### src/rtl/regfile_pkg.sv
// regfile_pkg: shared widths, PC register index and writeback entry type
package regfile_pkg;
   localparam int AW = 4;
   localparam int DW = 32;
   localparam logic [3:0] PC_IDX = 4'hF;
   typedef struct packed {
      logic [AW-1:0] wa;
      logic [DW-1:0] wd;
   } wb_entry_t;
endpackage

### src/rtl/regfile_write_sequencer_wb_fifo.sv
// wb_fifo: 2-in/1-out writeback queue exposing every entry for hazard compare
//   clk, reset_n    : clock, async active-low reset
//   clr             : synchronous discard of all entries
//   wr0_*, wr1_*    : two write slots, slot0 lands before slot1
//   rd_en           : pop head
//   head_wa/head_wd : current head entry
//   count           : valid entries
//   ent_wa/ent_vld  : raw storage addresses and per-entry valid bits
module wb_fifo #(
   parameter int DEPTH = 4,
   parameter int AW = 4,
   parameter int DW = 32,
   localparam int PW = $clog2(DEPTH)
) (
   input  logic                     clk,
   input  logic                     reset_n,
   input  logic                     clr,
   input  logic                     wr0_en,
   input  logic [AW-1:0]            wr0_wa,
   input  logic [DW-1:0]            wr0_wd,
   input  logic                     wr1_en,
   input  logic [AW-1:0]            wr1_wa,
   input  logic [DW-1:0]            wr1_wd,
   input  logic                     rd_en,
   output logic [AW-1:0]            head_wa,
   output logic [DW-1:0]            head_wd,
   output logic [PW:0]              count,
   output logic [DEPTH-1:0][AW-1:0] ent_wa,
   output logic [DEPTH-1:0]         ent_vld
);
   logic [PW-1:0] head, tail, tail1;
   logic [DEPTH-1:0][AW-1:0] wa_q;
   logic [DEPTH-1:0][DW-1:0] wd_q;
   logic [1:0] n_wr;
   // slot1 packs directly behind slot0, or takes the tail itself when slot0 was filtered out
   assign tail1 = tail + PW'(wr0_en);
   assign n_wr = {1'b0, wr0_en} + {1'b0, wr1_en};
   always_ff @(posedge clk or negedge reset_n)
      if (!reset_n) begin
         head <= '0;
         tail <= '0;
         count <= '0;
      end else if (clr) begin
         head <= '0;
         tail <= '0;
         count <= '0;
      end else begin
         head <= head + PW'(rd_en);
         tail <= tail + PW'(n_wr);
         count <= count + (PW+1)'(n_wr) - (PW+1)'(rd_en);
      end
   always_ff @(posedge clk) begin
      if (wr0_en) begin
         wa_q[tail] <= wr0_wa;
         wd_q[tail] <= wr0_wd;
      end
      if (wr1_en) begin
         wa_q[tail1] <= wr1_wa;
         wd_q[tail1] <= wr1_wd;
      end
   end
   // an entry is live when its distance from head is below count
   always_comb begin
      ent_vld = '0;
      for (int i = 0; i < DEPTH; i++)
         ent_vld[i] = {1'b0, PW'(i) - head} < count;
   end
   assign head_wa = wa_q[head];
   assign head_wd = wd_q[head];
   assign ent_wa = wa_q;
endmodule

### src/rtl/regfile_write_sequencer.sv
// regfile_write_sequencer: serialises single/dual writeback results onto one register-file write port
//   clk, reset_n             : clock, async active-low reset
//   in_valid/in_ready        : request handshake; in_ready needs two free entries
//   in_dual, in_wa0/1, in_wd0/1 : one or two writes, slot0 issued first; PC-targeted slots dropped
//   flush                    : discard queued entries, in-flight write still completes
//   WA, WD, RegWrite         : register-file write port
//   chk_ra1..3, hazard1..3   : pending-write hazard on read addresses
//   busy, count              : activity and queue occupancy
module regfile_write_sequencer #(
   parameter int DEPTH = 4,
   parameter int AW = regfile_pkg::AW,
   parameter int DW = regfile_pkg::DW,
   localparam int CW = $clog2(DEPTH) + 1
) (
   input  logic          clk,
   input  logic          reset_n,
   input  logic          in_valid,
   output logic          in_ready,
   input  logic          in_dual,
   input  logic [AW-1:0] in_wa0,
   input  logic [DW-1:0] in_wd0,
   input  logic [AW-1:0] in_wa1,
   input  logic [DW-1:0] in_wd1,
   input  logic          flush,
   output logic [AW-1:0] WA,
   output logic [DW-1:0] WD,
   output logic          RegWrite,
   input  logic [AW-1:0] chk_ra1,
   input  logic [AW-1:0] chk_ra2,
   input  logic [AW-1:0] chk_ra3,
   output logic          hazard1,
   output logic          hazard2,
   output logic          hazard3,
   output logic          busy,
   output logic [CW-1:0] count
);
   import regfile_pkg::*;
   localparam logic [AW-1:0] PC = AW'(PC_IDX);
   logic acc, wr0_en, wr1_en, rd_en;
   logic [AW-1:0] head_wa;
   logic [DW-1:0] head_wd;
   logic [DEPTH-1:0][AW-1:0] ent_wa;
   logic [DEPTH-1:0] ent_vld;
   logic [2:0][AW-1:0] ra;
   logic [2:0] haz;
   // readiness depends only on occupancy so in_dual never feeds in_ready
   assign in_ready = count <= CW'(DEPTH - 2);
   assign acc = in_valid && in_ready && !flush;
   assign wr0_en = acc && in_wa0 != PC;
   assign wr1_en = acc && in_dual && in_wa1 != PC;
   assign rd_en = count != '0 && !flush;
   wb_fifo #(.DEPTH(DEPTH), .AW(AW), .DW(DW)) u_fifo (
      .clk     (clk),
      .reset_n (reset_n),
      .clr     (flush),
      .wr0_en  (wr0_en),
      .wr0_wa  (in_wa0),
      .wr0_wd  (in_wd0),
      .wr1_en  (wr1_en),
      .wr1_wa  (in_wa1),
      .wr1_wd  (in_wd1),
      .rd_en   (rd_en),
      .head_wa (head_wa),
      .head_wd (head_wd),
      .count   (count),
      .ent_wa  (ent_wa),
      .ent_vld (ent_vld)
   );
   // WA/WD hold their last value while idle; only the strobe drops
   always_ff @(posedge clk or negedge reset_n)
      if (!reset_n) begin
         WA <= '0;
         WD <= '0;
         RegWrite <= 1'b0;
      end else begin
         RegWrite <= rd_en;
         if (rd_en) begin
            WA <= head_wa;
            WD <= head_wd;
         end
      end
   assign ra = {chk_ra3, chk_ra2, chk_ra1};
   always_comb begin
      haz = '0;
      for (int j = 0; j < 3; j++) begin
         haz[j] = RegWrite && WA == ra[j];
         for (int i = 0; i < DEPTH; i++)
            haz[j] = haz[j] || (ent_vld[i] && ent_wa[i] == ra[j]);
         haz[j] = haz[j] && ra[j] != PC;
      end
   end
   assign hazard1 = haz[0];
   assign hazard2 = haz[1];
   assign hazard3 = haz[2];
   assign busy = count != '0 || RegWrite;
endmodule

### config.mk
export PLATFORM = asap7
export DESIGN_NAME = regfile_write_sequencer
export DESIGN_NICKNAME = d
export VERILOG_FILES = /design/src/rtl/regfile_pkg.sv /design/src/rtl/regfile_write_sequencer_wb_fifo.sv /design/src/rtl/regfile_write_sequencer.sv
export SDC_FILE = /design/constraint.sdc
export NUM_CORES = 1
export LEC_CHECK = 0
export ABC_AREA = 1
export BUFFER_PORTS_ARGS = -buffer_cell BUFx3_ASAP7_75t_R
export CORE_MARGIN = 1.5
export CORE_UTILIZATION = 55
export CORNER = WC
export CTS_CLUSTER_DIAMETER = 40
export DETAILED_ROUTE_END_ITERATION = 8
export GPL_TIMING_DRIVEN = 0
export PLACE_DENSITY_LB_ADDON = 0.3
export SETUP_SLACK_MARGIN = 5.0
export SLEW_MARGIN = 20
export SYNTH_ARGS = -nofsm -noshare
export SYNTH_HDL_FRONTEND = slang
export SYNTH_SLANG_ARGS = --single-unit
### constraint.sdc
# times in ps, capacitances in fF
create_clock -name clk -period 480 [get_ports clk]
set_input_delay 72 -clock clk [delete_from_list [all_inputs] [get_ports clk]]
set_output_delay 72 -clock clk [all_outputs]
set_load 2 [all_outputs]
* Yosys cells after proc, flatten, opt, wreduce, memory -nomap -nowiden
Cells that the tools add are included.
W data, S select, Z words.
** Storage, ports and cells
- Output and inout bits :: 45
- Register bits :: 188
** Operators by class
- Add/subtract/negate cells :: 10
- Multiplexer cells :: 23
- Magnitude comparators :: 10
- Reductions and logical operators :: 41
- Equal/unequal tests :: 20
** Operators by type and width (count)
- $bwmux W128 :: 2
- $mux W128 :: 2
- $demux W32 S2 :: 2
- $mux W32 :: 3
- $bmux W32 S2 :: 1
- $eq A4 B4 Y1 :: 15
- $bwmux W16 :: 2
- $mux W16 :: 2
- $logic_and A1 B1 Y1 :: 26
- $ne A4 B4 Y1 const B :: 5
- $demux W4 S2 :: 2
- $logic_or A1 B1 Y1 :: 13
- $lt A2 B3 Y1 :: 4
- $mux W4 :: 3
- $lt A2 B3 Y1 const B :: 3
- $bmux W4 S2 :: 1
- $add A2 B1 Y2 :: 2
- $ge A2 B1 Y1 const B :: 2
- $mux W2 :: 2
- $sub A1 B2 Y2 const A :: 2
- $sub A2 B2 Y2 const A :: 2
- $add A3 B2 Y3 :: 1
- $le A3 B2 Y1 const B :: 1
- $mux W3 :: 1
- 5 further kinds :: 5

* Longest topological paths before layout
- Depth after elaboration :: 11
- Mapped depth :: 13

* By module
A second synthesis with hierarchy kept.
** Second synthesis, totals
- Cells, all modules :: 1711
- Area, all modules :: 205.695 um^2
** By module, submodules not included
- wb_fifo :: area an instance 164.754 um^2, seq. area each 44.644 um^2, instances 1, cells an instance 1411
- regfile_write_sequencer :: area an instance 40.941 um^2, seq. area each 14.026 um^2, instances 1, cells an instance 300

* Least setup slack after synthesis
Ideal clock, no wire load.
- Path kind :: reg-to-reg
- Start point :: register u_fifo.count[1]
- End point :: register u_fifo.wa_q, in the netlist u_fifo.ent_wa[10]
- Stages on the path, launching flop included :: 11
- Data arrival time :: 489.5 ps
- Library setup time :: 29.4 ps
- Setup slack :: -38.9 ps
- Required time :: 450.6 ps
- Cells stage by stage :: DFFASRHQNx1 > BUFx3 > OAI21x1 > NOR2x2 > NAND3x2 > XOR2x2 > BUFx6f > AOI21x1 > BUFx6f > NAND2x1 > NAND2x2
** Between the ends
- Word-level cells in the longest chain between the ends :: 11
- Elaborated cells on any way between the ends :: 15
- Those cells by class :: add/sub: 1; order compare: 3; mux: 5; reduce/logical: 6
** Ends and longest elaborated chain
- from (decl) :: line regfile_write_sequencer_wb_fifo.sv:27 : output logic [PW:0] count,
- from (signal assigned) :: line regfile_write_sequencer_wb_fifo.sv:50 : count <= count + (PW+1)'(n_wr) - (PW+1)'(rd_en);
- $le A3 B2 Y1 * :: line regfile_write_sequencer.sv:47 : assign in_ready = count <= CW'(DEPTH - 2);
- $logic_and A1 B1 Y1 * (2 in series) :: line regfile_write_sequencer.sv:48 : assign acc = in_valid && in_ready && !flush;
- $logic_and A1 B1 Y1 :: line regfile_write_sequencer.sv:49 : assign wr0_en = acc && in_wa0 != PC;
- $add A2 B1 Y2 :: line regfile_write_sequencer_wb_fifo.sv:36 : assign tail1 = tail + PW'(wr0_en);
- $lt A2 B3 Y1 (implied by the code) / $ge A2 B1 Y1 (equally long branches) :: line regfile_write_sequencer_wb_fifo.sv:58 : wa_q[tail1] <= wr1_wa;
- $logic_and A1 B1 Y1 (implied by the code) :: line regfile_write_sequencer_wb_fifo.sv:58
- $mux W4 (implied by the code) :: line regfile_write_sequencer_wb_fifo.sv:58
- $demux W4 S2 :: line regfile_write_sequencer_wb_fifo.sv:58
- $bwmux W16 :: line regfile_write_sequencer_wb_fifo.sv:58
- $mux W16 * :: line regfile_write_sequencer_wb_fifo.sv:57 : if (wr1_en) begin
- to (signal, indexed assignment) :: line regfile_write_sequencer_wb_fifo.sv:54 : wa_q[tail] <= wr0_wa;
- to (signal, indexed assignment) :: line regfile_write_sequencer_wb_fifo.sv:58
- to (decl) :: line regfile_write_sequencer_wb_fifo.sv:32 : logic [DEPTH-1:0][AW-1:0] wa_q;
Every way passes the cells marked *; elsewhere a longest branch is shown, timed or not.
A chain may end at the register's enable or synchronous reset.

* Final worst setup path
- Start point :: register u_fifo.head[1]
- End point :: output hazard1
** Between the ends
- Word-level cells in the longest chain between the ends :: 8
- Elaborated cells on any way between the ends :: 17
- Those cells by class :: add/sub: 4; order compare: 4; reduce/logical: 9
** Ends and longest elaborated chain
- from (decl) :: line regfile_write_sequencer_wb_fifo.sv:31 : logic [PW-1:0] head, tail, tail1;
- from (signal assigned) :: line regfile_write_sequencer_wb_fifo.sv:48 : head <= head + PW'(rd_en);
- $sub A1 B2 Y2 :: line regfile_write_sequencer_wb_fifo.sv:66 : ent_vld[i] = {1'b0, PW'(i) - head} < count;
- $lt A2 B3 Y1 :: line regfile_write_sequencer_wb_fifo.sv:66
- $logic_and A1 B1 Y1 :: line regfile_write_sequencer.sv:88 : haz[j] = haz[j] || (ent_vld[i] && ent_wa[i] == ra[j]);
- $logic_or A1 B1 Y1 (3 in series) :: line regfile_write_sequencer.sv:88
- $logic_or A1 B1 Y1 * :: line regfile_write_sequencer.sv:88
- $logic_and A1 B1 Y1 * :: line regfile_write_sequencer.sv:89 : haz[j] = haz[j] && ra[j] != PC;
- to (decl) :: line regfile_write_sequencer.sv:31 : output logic hazard1,
Marks and branches as above.

==> summary.md <==
| Metric | Value |
|---|---|
| Number of fill cells in the layout | roughly 1400 |
| Count of maximum capacitance violations | 0 |
| Count of buffer and inverter cells on the critical path | 2 |
| Layout Area Growth over Synthesis | 33.8% |
| Maximum ir drop on the vdd rail | 3.41 mV |
| Type of the most critical hold path | in -> reg |
| Core area | ~350 µm² |
| DR vias | between 15000 and 20000 |
| Transition at the pin with the smallest max-transition slack | 123 ps |
| Number of cells produced by synthesis | 1685 |
| Final global-route overflow total | 0 |
| Worst max-slew margin expressed relative to the limit | 0.615 |
| Crit-path slowest cell | DFFASRHQNx1 |
| Final Wtd Congestion | between 0.5 and 0.6 |
| Total power of the final layout | between 0.002 and 0.0025 W |
| Global-route wire length before repair | ~8.5 mm |
| 1st-iter DRT viols | around 260 |
| Die width | around 22 µm |
| Critical path cell sequence | INVx2, NOR2x2, OR3x1, AOI21x1, NOR2x1, NOR2x1, AOI21x1, BUFx3 |
| Maximum single-stage delay on the critical path | ~130 ps |
| Layout cell share with drive strength beyond 1 | 0.352 |
| Violated checks | hold timing, setup timing |
| Starting density of the core | 0.558 |
| Total routing usage reported by global routing | 0.143 |
| Data required time of the worst path | between 400 and 500 ps |
| Worst-case clock skew | slightly below 10 ps |
| Leading post-synthesis cells by cell area | DFFHQNx1, NAND2x1, DFFASRHQNx1, AO21x1, OAI21x1 |
| Routed WL | about 6.1 mm |
| Clock transition at path regs | 28 ps |
| Timing-limited maximum frequency | about 1700 MHz |
| Root cell of the clock tree | BUFx4 |
| Die height | about 22 µm |
| Leading area contributor after synthesis | DFFHQNx1 |
| Number of register bits inferred by synthesis | 188 |
| Type of element capturing the critical path | primary output |
| # diodes | 0 |
| Share of the synthesized area in the top cell type | 0.215 |
| Critical Path Start Type | flop |
| Full die area | roughly 480 µm² |
| Critical path's top delay family | simple AND/OR/NAND/NOR gates |
| Post-route clock period utilization | 1.26 |
| Status | finished, violations left |
| Final ANT Viol Nets | 0 |
| Number of failing setup endpoints in the final timing report | approximately 150 |
| Cell Area, Synth | approximately 200 µm² |
| Rows | ~70 |
| Number of cells in the finished layout apart from fillers | ~2200 |
| Final number of hold-violating endpoints | 1 |
| TritonCTS clock tree | built |
| Cell area power density | ~8700 nW/µm² |
| Peak fanout along the critical path | 4 |
| Sequential element share of the synthesized area | 0.300 |
| Setup repair after global routing missed its margin | yes |
| Post-layout worst setup margin | -123 ps |
| Crit path DAT | approximately 530 ps |
| Dpl cells | around 2000 |
| H-Tree Depth | 4 |
| Buffer depth of the longest clock path | 2 |
| Number of CTS-inserted buffers | 17 |
| DRC errors left | 0 |
| Syn. warnings | 1 |
| Total I/O pin count | about 130 |
| Number of global-route vias before repair | 14900 |
| Post-layout net count | 2142 |
| Shortest period the worst path allows | 603 ps |
| DR vias/cell | ~7.5 |
| Worst Hold Margin | -2.80 ps |
| Maximum number of pins on one net before global-route repair | between 40 and 50 |
| Type of the worst setup path | reg -> out |
| Static leakage | 3620 nW |
| Sink count of the clock tree | ~190 |
| Input/output buffers | between 100 and 150 |
| Average routed wire per standard cell | roughly 2.8 µm |
| Number of different library cells in the post-synthesis netlist | 32 |
| Mean cell area of the mapped netlist | roughly 0.12 µm² |
| Slew Limit Fails | 0 |
| Number of iterations in the first detailed-routing pass | 4 |
| Detail Placement HPWL | 3.41 mm |
| Clock latency reported for the late side of the worst-skew pair | around 130 ps |
==> synthesized netlist by cell type (all sizes together) <==
| library cell | count |
|---|---|
| AND2 | 5 |
| AND3 | 8 |
| AND4 | 11 |
| AO21 | 187 |
| AO22 | 1 |
| AOI21 | 85 |
| AOI22 | 3 |
| BUF | 114 |
| DFFASRHQN | 44 |
| DFFHQN | 144 |
| FA | 1 |
| INV | 275 |
| NAND2 | 446 |
| NAND3 | 75 |
| NOR2 | 94 |
| NOR3 | 2 |
| OA21 | 5 |
| OA211 | 1 |
| OAI21 | 113 |
| OR2 | 1 |
| OR3 | 2 |
| OR4 | 4 |
| TIEHI | 1 |
| XNOR2 | 34 |
| XOR2 | 29 |
==> cell families after synthesis <==
group	after synthesis	share of synthesized area
AND/OR/NAND/NOR	648	0.329
AO/OA/AOI/OAI	395	0.208
adder cells (fa/ha/maj)	1	0.00104
XOR/XNOR	63	0.0517
flip-flops	188	0.300
buffers and inverters	389	0.110
other	1	0.000224
==> registers in the layout (all words and copies together), names as in the netlist <==
register,count
RegWrite,1
WA,4
WD,32
u_fifo.count,3
u_fifo.ent_wa,16
u_fifo.head,2
u_fifo.tail,2
u_fifo.wd_q,128
==> worst paths after layout <==
path / start / end / slack [ps] / cells past startpoint
max in group asynchronous: reset_n / WD[17] / 338 / 6
min in group asynchronous: reset_n / WD[8] / 3 / 4
min reg2reg: WD[20] / WD[20] / 81 / 1
max reg2reg: u_fifo.count[2] / u_fifo.wd_q[17] / -76 / 13
max: u_fifo.head[1] / hazard1 / -123 / 8
min: in_wd1[8] / u_fifo.wd_q[104] / -3 / 4
==> power breakdown <==
| part | switching (W) | internal, W |
|---|---|---|
| Clock | 0.000140 | 0.000191 |
| Sequential | 0.000129 | 0.000651 |
| Combinational | 0.000603 | 0.000562 |
==> layout make-up <==
class                      count  area, µm²  share of cell area
timing repair inverter         1      0.146            0.000557
sequential                   188       58.7               0.224
tie                           44       1.92             0.00736
inverter                     275       12.3              0.0471
tap                          138       4.02              0.0154
multi-input combinational   1107        127               0.484
clock buffer                  26       5.47              0.0209
buffer                       109       16.4              0.0625
clock inverter                 5      0.437             0.00167
timing repair buffer         309       35.7               0.136
==> worst reg2reg max path: cells and delay by family (launching register included) <==
| family | cells | stage delay, ps |
|---|---|---|
| AND/OR/NAND/NOR | 5 | 150 |
| buffers and inverters | 6 | 203 |
| AO/OA/AOI/OAI | 1 | 18 |
| flip-flops | 1 | 116 |
| XOR/XNOR | 1 | 45 |
==> per-stage QoR <==
stage	util	worst slack [ps]	TNS, ps	area (µm²)
after floorplan	-	-38.9	-2528	198
final	0.747	-123	-8753	262
after CTS	0.727	-110	-6499	255
after detailed placement	0.607	-97.5	-9989	212
after global placement	0.607	-91.5	-9372	212
after global routing	0.747	-137	-9579	262
==> layer usage <==
metal  GRT usage  share of wire  vias up  wire, µm
M7      0.000353              0        -         0
M6             0        0.00050        0         3
M5        0.0398          0.038       15       231
M4        0.0405           0.14      256       840
M3         0.301           0.50     1432      3050
M2         0.311           0.32     8975      1940
M1             -              -     5861         -
==> timing repair <==
item	4_1_cts	5_1_grt
hold buffers	50	23
setup buffers	79	12
endpoints found under the setup margin	156	152
gates resized for setup	485	100
hold endpoints to repair	121	38
pin swaps	169	139
gates cloned	32	6
==> layout by cell type, fill, tap and decap left out, types with 2 or more instances in the layout <==
cell and count:
DFFHQNx1 144, INVx2 5, INVx3 5, NAND2x2 161
OR4x1 4, NAND3x1 52, AOI22x1 3, AND2x2 4
BUFx3 145, BUFx6f 53, DFFASRHQNx1 44, OA21x2 5
TIEHIx1 44, BUFx10 19, INVx1 266, AO21x1 187
OR3x1 2, NAND3x2 23, NAND2x1 285, BUFx2 131
OAI21x1 113, NOR2x1 86, NOR2x2 8, BUFx4f 13
AND3x1 7, XNOR2x2 34, BUFx24 3, XOR2x2 29
INVx8 2, AND4x1 11, BUFx12f 79, AOI21x1 85
NOR3x1 2
Power figures use the tool's default switching activity.
